--- config.mk ---
export PLATFORM = ihp-sg13g2
export DESIGN_NAME = alu_seq_ctrl
export DESIGN_NICKNAME = d
export VERILOG_FILES = /design/src/rtl/alu_seq_ctrl.sv
export SDC_FILE = /design/constraint.sdc
export NUM_CORES = 1
export LEC_CHECK = 0
export BUFFER_PORTS_ARGS = -buffer_cell sg13g2_buf_2
export CORE_UTILIZATION = 59
export DETAILED_ROUTE_END_ITERATION = 7
export HOLD_SLACK_MARGIN = 0.08
export PLACE_DENSITY = 0.82
export SETUP_SLACK_MARGIN = 0.02
export SYNTH_ARGS = -nofsm -noshare
export SYNTH_HDL_FRONTEND = slang
export SYNTH_SLANG_ARGS = --single-unit
--- constraint.sdc ---
create_clock -name clk -period 1.8 [get_ports clk]
set_input_delay 0.09 -clock clk [delete_from_list [all_inputs] [get_ports clk]]
set_output_delay 0.09 -clock clk [all_outputs]
set_load 0.1 [all_outputs]
--- src/rtl/alu_seq_ctrl.sv ---
// Four-state sequencer around an external combinational ALU: fetch operands,
// capture the ALU result, write it back. Owns the register file and host port.
module alu_seq_ctrl #(
   parameter int NREG = 8
) (
   input  logic        clk,
   input  logic        rst,
   input  logic        instr_valid,
   output logic        instr_ready,
   input  logic [15:0] instr,
   input  logic        host_we,
   input  logic [2:0]  host_addr,
   input  logic [15:0] host_wdata,
   input  logic [2:0]  host_raddr,
   output logic [15:0] host_rdata,
   output logic [15:0] alu_valA,
   output logic [15:0] alu_valB,
   output logic [3:0]  alu_aluop,
   output logic        alu_sub,
   output logic        alu_lr,
   output logic [3:0]  alu_shift,
   input  logic [15:0] alu_result,
   input  logic [3:0]  alu_cc,
   output logic        done,
   output logic        err,
   output logic [15:0] result_out,
   output logic [3:0]  flags
);

   typedef enum logic [1:0] {IDLE, READ, EXEC, WB} state_t;

   state_t      state, state_nxt;
   logic [15:0] regs [NREG];
   logic [15:0] ir;
   logic [15:0] hold_res;
   logic [3:0]  hold_cc;
   logic [3:0]  op;
   logic [2:0]  rd, ra, rb;
   logic        illegal;

   assign op      = ir[15:12];
   assign rd      = ir[11:9];
   assign ra      = ir[8:6];
   assign rb      = ir[5:3];
   assign illegal = (op > 4'd10);

   assign host_rdata = regs[host_raddr];

   always_ff @(posedge clk) begin
      if (rst) state <= IDLE;
      else     state <= state_nxt;
   end

   always_comb begin
      state_nxt   = state;
      instr_ready = 1'b0;
      case (state)
         IDLE: begin
            instr_ready = 1'b1;
            if (instr_valid) state_nxt = READ;
         end
         READ:    state_nxt = EXEC;
         EXEC:    state_nxt = WB;
         WB:      state_nxt = IDLE;
         default: state_nxt = IDLE;
      endcase
   end

   always_ff @(posedge clk) begin
      if (rst) begin
         for (int i = 0; i < NREG; i++) regs[i] <= 16'h0;
         ir         <= 16'h0;
         hold_res   <= 16'h0;
         hold_cc    <= 4'h0;
         alu_valA   <= 16'h0;
         alu_valB   <= 16'h0;
         alu_aluop  <= 4'h0;
         alu_sub    <= 1'b0;
         alu_lr     <= 1'b0;
         alu_shift  <= 4'h0;
         done       <= 1'b0;
         err        <= 1'b0;
         result_out <= 16'h0;
         flags      <= 4'h0;
      end else begin
         done <= 1'b0;
         err  <= 1'b0;
         case (state)
            IDLE: begin
               // Host write lands this edge, so an instruction accepted now reads it in READ.
               if (host_we)     regs[host_addr] <= host_wdata;
               if (instr_valid) ir <= instr;
            end
            READ: begin
               alu_valA  <= regs[ra];
               alu_valB  <= regs[rb];
               alu_shift <= regs[rb][3:0];
               alu_aluop <= op;
               alu_sub   <= (op == 4'd1);
               alu_lr    <= (op == 4'd2) || (op == 4'd5);
            end
            EXEC: begin
               hold_res <= alu_result;
               hold_cc  <= alu_cc;
            end
            WB: begin
               done <= 1'b1;
               err  <= illegal;
               if (!illegal) begin
                  regs[rd]   <= hold_res;
                  result_out <= hold_res;
                  flags      <= hold_cc;
               end
            end
            default: ;
         endcase
      end
   end

endmodule

Word level (Yosys, flattened, before mapping)
Memories as Yosys holds them, arrays and structs flattened. A register that Yosys moved wholly into a read port is not among the register bits.
Cells that the tools add are included.

operators by class
  magnitude comparators = 1
  equal/unequal tests = 7
  mux-type cells = 22
  bitwise gates (word level) = 2
  reduce and logical (&&, ||, !) cells = 7

operators by type and width
  kind                                                   count
  2-to-1 mux 16 bit                                      2
  OR reduction 16 bit                                    2
  2-to-1 mux 1 bit                                       14
  2-to-1 mux 3 bit                                       4
  case mux 2 bit (4 select lines)                        1
  equality test 2 bit (second input constant)            2
  equality test 4 x 1 -> 1 bit (second input constant)   1
  equality test 4 x 2 -> 1 bit (second input constant)   1
  equality test 4 x 3 -> 1 bit (second input constant)   1
  greater-than comparator 4 bit (second input constant)  1
  AND reduction 2 bit                                    2
  equality test 2 x 1 -> 1 bit (second input constant)   1
  logical NOT 2 bit                                      1
  2-to-1 mux 2 bit                                       1
  inequality test 2 bit (second input constant)          1
  inverter 1 bit                                         2
  OR reduction 2 bit                                     1
  logical OR 1 bit                                       1

word-level totals
  bits in registers = 86
  memory bits (writable) = 128
  output and inout port bits = 81
  memories kept = 1

memories
  name  depth  bits a word  read ports  clocked after memory_dff  wr ports  line  RTL
  regs  8      16           3           2                         8         33    logic [15:0] regs [NREG];

Depth between registers and ports, before layout
Gate-level depths: netlist of run 1.

  depth in word-level cells = 7
  mapped depth = 9

Least setup slack after synthesis of run 1
OpenSTA, ideal clock, no wires.

  path type = reg-to-reg
  start = reg state[0]
  end = reg (tool-made name)
  library setup time = 130 ps
  arrival time = 1,538 ps
  setup slack = 132 ps
  cell stages (with the launch flop) = 8
  clock period less this slack = 1,668 ps
  cell sequence = dfrbpq_1 buf_2 nor2_1 and2_1 buf_1 buf_1 nand2_1 a21oi_1

RTL lines
  element                 line  RTL
  start, declared         32    state_t state, state_nxt;
  start signal, assigned  51    else state <= state_nxt;

==> run metrics, run 1 <==
mean post-synth cell area=between 20 and 25 sq um; Final Wtd Congestion=0.556; Resize count post-CTS=0; max cap viols=0; CP startpoint kind=input pin; Taps Inserted=0; LEAKAGE=around 840 nW; first drt pass iteration count=5; TNS Setup=0 ns; CP dominant cell by count=nand3b_1; H-Tree Depth=3; worst hold stages=3; R2R cell count=6; Peak VDD IR=approximately 9700 uV; RSZ-0062 raised after global routing=no; Inserted Diodes=0; Die Height=233 um; Worst-Skew Late Latency=about 0.3 ns; Tcrit/Tclk final=a little over nine tenths; clock share of power=34.7%; worst-margin pin slew=slightly below 0.4 ns; P_sw=approximately 2.4 mW; CTS Sinks=approximately 230; sequential power share=54.6%; layout cell share with drive strength beyond 1=between 10 and 15%; initial antenna violation count=0; Final Slew Violations=0; type of destination of the critical path=flop; hpwl dp=34600 um; crit path DAT=1.91 ns; Slew headroom=84.2%; Main synth FF type=dfrbpq_1; worst hold path type=input pin to flop; CTS tree=done; initial DRC count=around 540; Starting Density=60.7%; Top Ports=around 140; CP bufs+invs=3; Crit. Startpoint=rst; Final Hold Viols=0; root buffer cell=buf_8; Placeable Area=~0.038 sq mm; Syn Inst Count=1073; Die X=roughly 230 um; pin count of the biggest net entering global routing=9; highest clock rate=roughly 0.58 GHz; Port Buf Inserts=approximately 140; Final Skew=about 0.012 ns; WL/cell=between 30 and 40 um; WL final=between 40000 and 50000 um; Reg-to-Reg Start=state[0]; Via Count=approximately 9400; drt drc=0; crit path time final=between 1.5 and 2 ns; Yosys reg bits=between 200 and 250; slowest CP cell=dlygate4sd3_1; total CTS buffers=38; area growth from synthesis to layout=21.6%; Top delay family on crit path=buffers and inverters; placed cell areas=approximately 0.026 sq mm; vias in the first global route=~9700; hold path start=host_wdata[9]; max-fanout violation count=0; Global Route Usage Sum=between 10% and 20%; Cell Int Power=10.7 mW; CP max stage delay=between 0.3 and 0.4 ns; power share of the combinational group=a little over a tenth; pre-CTS setup slack=0.0848 ns; via/cell ratio=~6.2; flop2flop setup slack=roughly 0.1 ns; reg2reg end=regs[3][12]; Final setup viols=0; maximum clock path buffer count=3; Cells after DPL=1444; Sw Ratio=a little under a fifth; fin area=0.0281 sq mm; total grt overflow=0; hold endpoint=regs[4][9]; critical path class=input pin to flop; clock slew at reported path FFs=about 0.020 ns; status=finished, final reports clean; Critical Path RT=1.97 ns; die area=roughly 0.054 sq mm; # rows=51; Seq/Total Area, Yosys=48.0%; synth warn=1; post-route setup slack=0.0639 ns; Yosys cell types=30; fin cells=~1500; global-route wire length before repair=about 71000 um; antenna-violating nets left=0; maximum fanout along the worst path=8; most frequent cells in the layout=dfrbpq_1 (226), tiehi (226), mux2_1 (160), buf_2 (156), nor2b_1 (134); synthesized area=approximately 0.023 sq mm; PwrDens=between 400 and 500 mW/mm^2; worst path cell trace=dlygate4sd3_1 > buf_2 > nand3b_1 > a21oi_2 > nand3b_1 > o21ai_1 > buf_4 > mux2_1; Total Nets Final=~1600
## power by group through the flow
stage / clock network (mW) / logic, mW / registers [mW]
final: 4.54 / 1.40 / 7.14
after global routing: 4.74 / 1.48 / 7.15
after CTS: 4.55 / 1.37 / 7.13
after detailed placement: 0 / 1.32 / 7.19
after global placement: 0 / 1.30 / 7.18
after floorplan: 0 / 0.865 / 7.36
## worst max-delay path by stage
stage,slack [ns],to,cells after the start
floorplan,0.13,flop,7
global placement,0.14,regs[7][3],6
detailed placement,0.08,regs[7][0],6
CTS,0.06,regs[7][2],8
global route,0.03,regs[3][4],6
finish,0.06,regs[3][12],8
## registers in the layout, indices dropped and copies added (netlist names), 13 cells and up, named ones only
signal and cells:
regs 128, alu_valA 16, alu_valB 16, hold_res 16
result_out 16, ir 13
## cells in the mapped netlist (5+ instances only)
cell | n | area share (%)
nand2_1 | 85 | 2.7
a22oi_1 | 20 | 0.94
a21oi_1 | 76 | 3.0
mux2_1 | 160 | 13
buf_8 | 8 | 0.82
buf_1 | 78 | 2.5
buf_16 | 5 | 0.98
inv_1 | 20 | 0.47
o21ai_1 | 69 | 2.7
dfrbpq_1 | 226 | 48
buf_4 | 8 | 0.50
nor2b_1 | 134 | 5.3
nand2b_1 | 39 | 1.5
buf_2 | 19 | 0.75
mux4_1 | 96 | 16
## stage by stage
stage | power, mW | hold slack (ns) | util [%]
finish | 13.1 | 0.216 | 73.8
global route | 13.4 | 0.210 | 73.8
CTS | 13.1 | 0.192 | 73.7
detailed placement | 8.50 | 0.263 | 67.6
global placement | 8.48 | 0.260 | 67.6
floorplan | 8.22 | 0.196 | -
## timing repair
item,in CTS,in global routing
endpoints found under the hold margin,39,0
endpoints found under the setup margin,0,14
setup buffers,0,3
hold buffers,38,0
## final cells by class
class / count / area, sq um
flip-flops and latches: 226 / 11100
multi-input cells: 708 / 10600
fillers: 1478 / 9960
repair buffers: 305 / 2920
clock buffers: 42 / 1710
tie cells: 226 / 1640
inverters: 20 / 109
## worst reg2reg max path, stage by stage (launching register included)
cell and delay [ns]:
dfrbpq_1 0.19, buf_1 0.17, nor4_2 0.33, nor2_2 0.11
o21ai_1 0.33, buf_4 0.27, mux2_1 0.19
## cells by family (layout without fill, tap and decap cells)
family	Yosys count	in the layout	synth area share, %
mux	256	256	28.4
flops	226	226	48.0
other cells	1	226	0.0314
simple gates	283	283	10.7
compound gates	169	169	6.88
buf+inv	138	367	5.98
## routing by layer
metal | vias to the layer above | wire (um) | track usage, %
Metal5 | - | 22 | 0
Metal4 | 2 | 1660 | 0.281
Metal3 | 270 | 20500 | 17.3
Metal2 | 4366 | 25300 | 29.0
Metal1 | 4787 | - | -
Power figures use the tool's default switching activity.
==> run 2: changes to the inputs <==
- CORE_ASPECT_RATIO: not set -> 1.4
==> run 2 against run 1 <==
  * First-iteration DRC count decreased by 13%
  * Sequential power about the same
  * Largest cell class unchanged
  * Highest routed layer unchanged
  * Clock skew decreased by 0.0042 ns
  * Cell area about the same
  * Non-clock buffer count is 1 higher
  * Setup slack improved by 0.091 ns
  * Via count is 2.6% lower
  * Cell count is essentially flat
  * Maximum frequency increased by 5.5%
  * Clock power barely moved
==> run metrics, run 2 (synthesized netlist as in run 1, its figures left out) <==
P_sw=2.39 mW; vias in the first global route=about 9600; flop2flop setup slack=~0.17 ns; WL/cell=29.5 um; global-route wire length before repair=roughly 70000 um; Most flops, register=regs; WL final=45100 um; initial DRC count=around 470; post-route setup slack=0.155 ns; TNS Setup=0 ns; drt drc=0; hold endpoint=regs[2][10]; Slew headroom=84.8%; initial antenna violation count=0; max reg flops=roughly 130; highest clock rate=about 0.6 GHz; Die Height=269 um; type of destination of the critical path=flop; hold path start=host_wdata[10]; Top Ports=roughly 140; Resize count post-CTS=0; Reg-to-Reg Start=ir[13]; RSZ-0062 raised after global routing=no; Final setup viols=0; # rows=61; LEAKAGE=roughly 850 nW; PwrDens=about 460 mW/mm^2; clock share of power=between 30% and 40%; clock slew at reported path FFs=0.02 ns; die area=~0.054 sq mm; worst hold stages=3; R2R cell count=6; total CTS buffers=38; Sw Ratio=18.3%; Final Hold Viols=0; Placeable Area=0.0384 sq mm; total grt overflow=0; Inserted Diodes=0; sequential power share=a little over half; maximum fanout along the worst path=7; via/cell ratio=roughly 6; status=finished, final reports clean; max-fanout violation count=0; Port Buf Inserts=approximately 140; antenna-violating nets left=0; CP startpoint kind=input pin; Starting Density=60.1%; worst-margin pin slew=roughly 0.38 ns; worst hold path type=input pin to flop; Final Skew=0.00819 ns; crit path DAT=between 1.5 and 2 ns; most frequent cells in the layout=dfrbpq_1 (226), tiehi (226), mux2_1 (160), buf_2 (160), nor2b_1 (134); hpwl dp=roughly 33000 um; first drt pass iteration count=4; Final Wtd Congestion=about 0.55; Critical Path RT=between 1.5 and 2 ns; Taps Inserted=0; Tcrit/Tclk final=just over 90%; power share of the combinational group=10.6%; root buffer cell=buf_8; CTS Sinks=226; Total Nets Final=~1600; reg2reg end=regs[0][10]; area growth from synthesis to layout=21.7%; crit path time final=around 1.6 ns; maximum clock path buffer count=3; Final Slew Violations=0; pre-CTS setup slack=approximately 0.14 ns; critical path class=input pin to flop; Peak VDD IR=4220 uV; layout cell share with drive strength beyond 1=between 10% and 20%; Worst-Skew Late Latency=approximately 0.30 ns; Via Count=between 9000 and 10000; Cell Int Power=10.7 mW; Crit. Startpoint=rst; Die X=between 200 and 250 um; pin count of the biggest net entering global routing=9; max cap viols=0; Global Route Usage Sum=~11%; CTS tree=done; H-Tree Depth=3
[run 2: cell count changes in the layout (fill, tap and decap cells not counted)]
| cell | delta |
|---|---|
| buf_4 | -2 |
| buf_8 | +1 |
| buf_16 | +1 |
| buf_2 | +4 |
| dlygate4sd3_1 | -3 |
[run 2: worst max-delay path: stages]
cell and delay (ns):
dlygate4sd3_1 0.37, buf_2 0.11, nand3b_1 0.17, a21oi_2 0.19, nand3b_1 0.15, o21ai_1 0.23, buf_1 0.28, mux2_1 0.22
[run 2: layout make-up]
cell class                      count  area, sq um
Clock buffer                       42         1710
Fill cell                        1524        10300
Inverter                           20          109
Multi-Input combinational cell    708        10600
Sequential cell                   226        11100
Tie cell                          226         1640
Timing Repair Buffer              306         2940
[run 2: timing repair]
action	CTS	global route
setup endpoints to repair	0	6
hold buffers	35	0
setup buffers	0	1
hold endpoints to repair	38	0
[run 2: through the flow]
stage / util [%] / instances / hold slack [ns] / cell area, sq um / power [mW]
global route: 73.2 / 1528 / 0.230 / 28100 / 13.4
detailed placement: 67.2 / 1450 / 0.265 / 25800 / 8.50
finish: 73.2 / 1528 / 0.226 / 28100 / 13.1
CTS: 73.1 / 1527 / 0.213 / 28100 / 13.1
global placement: 67.2 / 1450 / 0.264 / 25800 / 8.48
floorplan: - / 1298 / 0.196 / 24700 / 8.22
[run 2: worst max-delay path by stage]
stage / end / slack (ns) / cells past startpoint
global route: regs[0][10] / 0.04 / 6
finish: regs[5][12] / 0.15 / 8
global placement: regs[1][8] / 0.17 / 6
detailed placement: regs[1][9] / 0.14 / 6
CTS: regs[1][11] / 0.12 / 6
floorplan: flop / 0.13 / 7
[run 2: power by group through the flow]
stage | combinational (mW) | sequential (mW) | clock, mW
after floorplan | 0.865 | 7.36 | 0
after global placement | 1.30 | 7.18 | 0
after detailed placement | 1.31 | 7.19 | 0
after CTS | 1.36 | 7.13 | 4.56
after global routing | 1.47 | 7.15 | 4.76
final | 1.38 | 7.13 | 4.55
[run 2: per-layer routing]
layer   track usage (%)  wire, um  up-vias
Metal5                0        50        -
Metal4            0.205      1610        2
Metal3             16.4     18800      247
Metal2             29.2     24600     4147
Metal1                -         -     4786
==> run 3: changes to the inputs <==
- CORE_MARGIN: not set -> 35
- TNS_END_PERCENT: not set -> 100
==> run 3 against run 2 <==
  * Clock skew down 0.0024 ns
  * Clock power about the same
  * Die area up 33%
  * Sequential share of layout area down 0.051 points
  * Count of clock-buffer cells in the layout unchanged
  * Sequential cell count unchanged
  * Maximum frequency down 0.94%
  * Total power down 0.14%
  * Routed wire length up 6.7%
  * Hold slack worse by 0.016 ns
  * Sequential power about the same
==> run metrics, run 3 (synthesized netlist as in run 1, its figures left out) <==
most frequent cells in the layout=dfrbpq_1 (226), tiehi (226), mux2_1 (160), buf_2 (152), nor2b_1 (134); Placeable Area=~0.039 sq mm; crit path DAT=around 1.8 ns; layout cell share with drive strength beyond 1=between 10% and 20%; via/cell ratio=just over 6; drt drc=0; crit path time final=between 1.5 and 2 ns; Hold Slack=about 0.21 ns; first drt pass iteration count=4; total CTS buffers=38; RSZ-0062 raised after global routing=no; initial antenna violation count=0; critical path class=input pin to flop; Global Route Usage Sum=under 10%; Resize count post-CTS=0; pre-CTS setup slack=around 0.18 ns; CTS tree=done; Starting Density=59.9%; WL final=between 40000 and 50000 um; # rows=about 60; max reg flops=around 130; area of the multi-input gates=about 0.011 sq mm; CP startpoint kind=input pin; Worst-Skew Late Latency=about 0.29 ns; max-fanout violation count=0; vias in the first global route=approximately 9600; Peak VDD IR=between 4000 and 5000 uV; pin count of the biggest net entering global routing=9; area growth from synthesis to layout=21.9%; Tcrit/Tclk final=92.3%; Slew headroom=between 80% and 90%; Die X=~240 um; CTS Sinks=roughly 230; LEAKAGE=roughly 850 nW; Final Wtd Congestion=0.539; PwrDens=~460 mW/mm^2; WL/cell=around 31 um; Top Ports=around 140; post-route setup slack=about 0.14 ns; Cells after DPL=roughly 1500; Final Slew Violations=0; type of destination of the critical path=flop; Total Nets Final=around 1600; Final Hold Viols=0; hpwl dp=between 30000 and 40000 um; antenna-violating nets left=0; fin cells=approximately 1500; worst hold path type=input pin to flop; register area=approximately 0.011 sq mm; Taps Inserted=0; Final Skew=just under 0.006 ns; Final setup viols=0; fillcell total=between 1500 and 2000; highest clock rate=around 0.60 GHz; global-route wire length before repair=roughly 70000 um; Critical Path RT=slightly below 2 ns; worst-margin pin slew=between 0.4 and 0.5 ns; clock slew at reported path FFs=about 0.020 ns; maximum fanout along the worst path=8; Most flops, register=regs; die area=0.0721 sq mm; Port Buf Inserts=139; root buffer cell=buf_8; status=finished, final reports clean; TNS Setup=0 ns; initial DRC count=roughly 560; Die Height=slightly above 300 um; maximum clock path buffer count=3; Inserted Diodes=0; total grt overflow=0; max cap viols=0; H-Tree Depth=3; Via Count=9248
-- run 3: cell count changes in the layout (fill, tap and decap cells not counted), sizes merged --
cell,delta
buf,+2
-- run 3: layout make-up --
cell class,count,area share [%]
Clock buffer,42,6.08
Inverter,20,0.387
Multi-Input combinational cell,708,37.8
Sequential cell,226,39.4
Tie cell,226,5.83
Timing Repair Buffer,308,10.6
-- run 3: per-stage QoR --
| stage | area, sq um | utilization (%) | total power [mW] |
|---|---|---|---|
| after floorplan | 24700 | - | 8.22 |
| after global placement | 25900 | 67.1 | 8.48 |
| after detailed placement | 25900 | 67.1 | 8.51 |
| after CTS | 28100 | 73.0 | 13.1 |
| after global routing | 28100 | 73.0 | 13.4 |
| final | 28100 | 73.0 | 13.0 |
-- run 3: power by group --
part           total, mW  switching (mW)  internal, mW
Clock               4.52            1.50          3.02
Combinational       1.39           0.771         0.619
Sequential          7.13           0.102          7.03
-- run 3: metal layers --
| metal | up-vias | wire (um) | track usage (%) |
|---|---|---|---|
| Metal4 | 0 | 1760 | 0.444 |
| Metal5 | - | 0 | 0 |
| Metal1 | 4795 | - | - |
| Metal2 | 4212 | 25000 | 21.2 |
| Metal3 | 241 | 21400 | 13.8 |
-- run 3: worst max-delay path: stages --
cell	delay (ns)
dlygate4sd3_1	0.36
buf_2	0.11
nand3b_1	0.18
a21oi_2	0.19
nand3b_1	0.16
o21ai_1	0.23
buf_1	0.29
mux2_1	0.22
-- run 3: worst paths after layout --
kind / start / end / slack (ns) / depth (start not counted)
max reg2reg: ir[14] / regs[1][6] / 0.18 / 6
max: rst / regs[2][11] / 0.14 / 8
min: host_wdata[9] / regs[2][9] / 0.21 / 3
min reg2reg: result_out[5] / result_out[5] / 0.30 / 2
-- run 3: repair_timing --
item,in CTS,in global routing
setup buffers,0,0
hold buffers,35,0
hold endpoints to repair,39,0
setup endpoints to repair,0,0
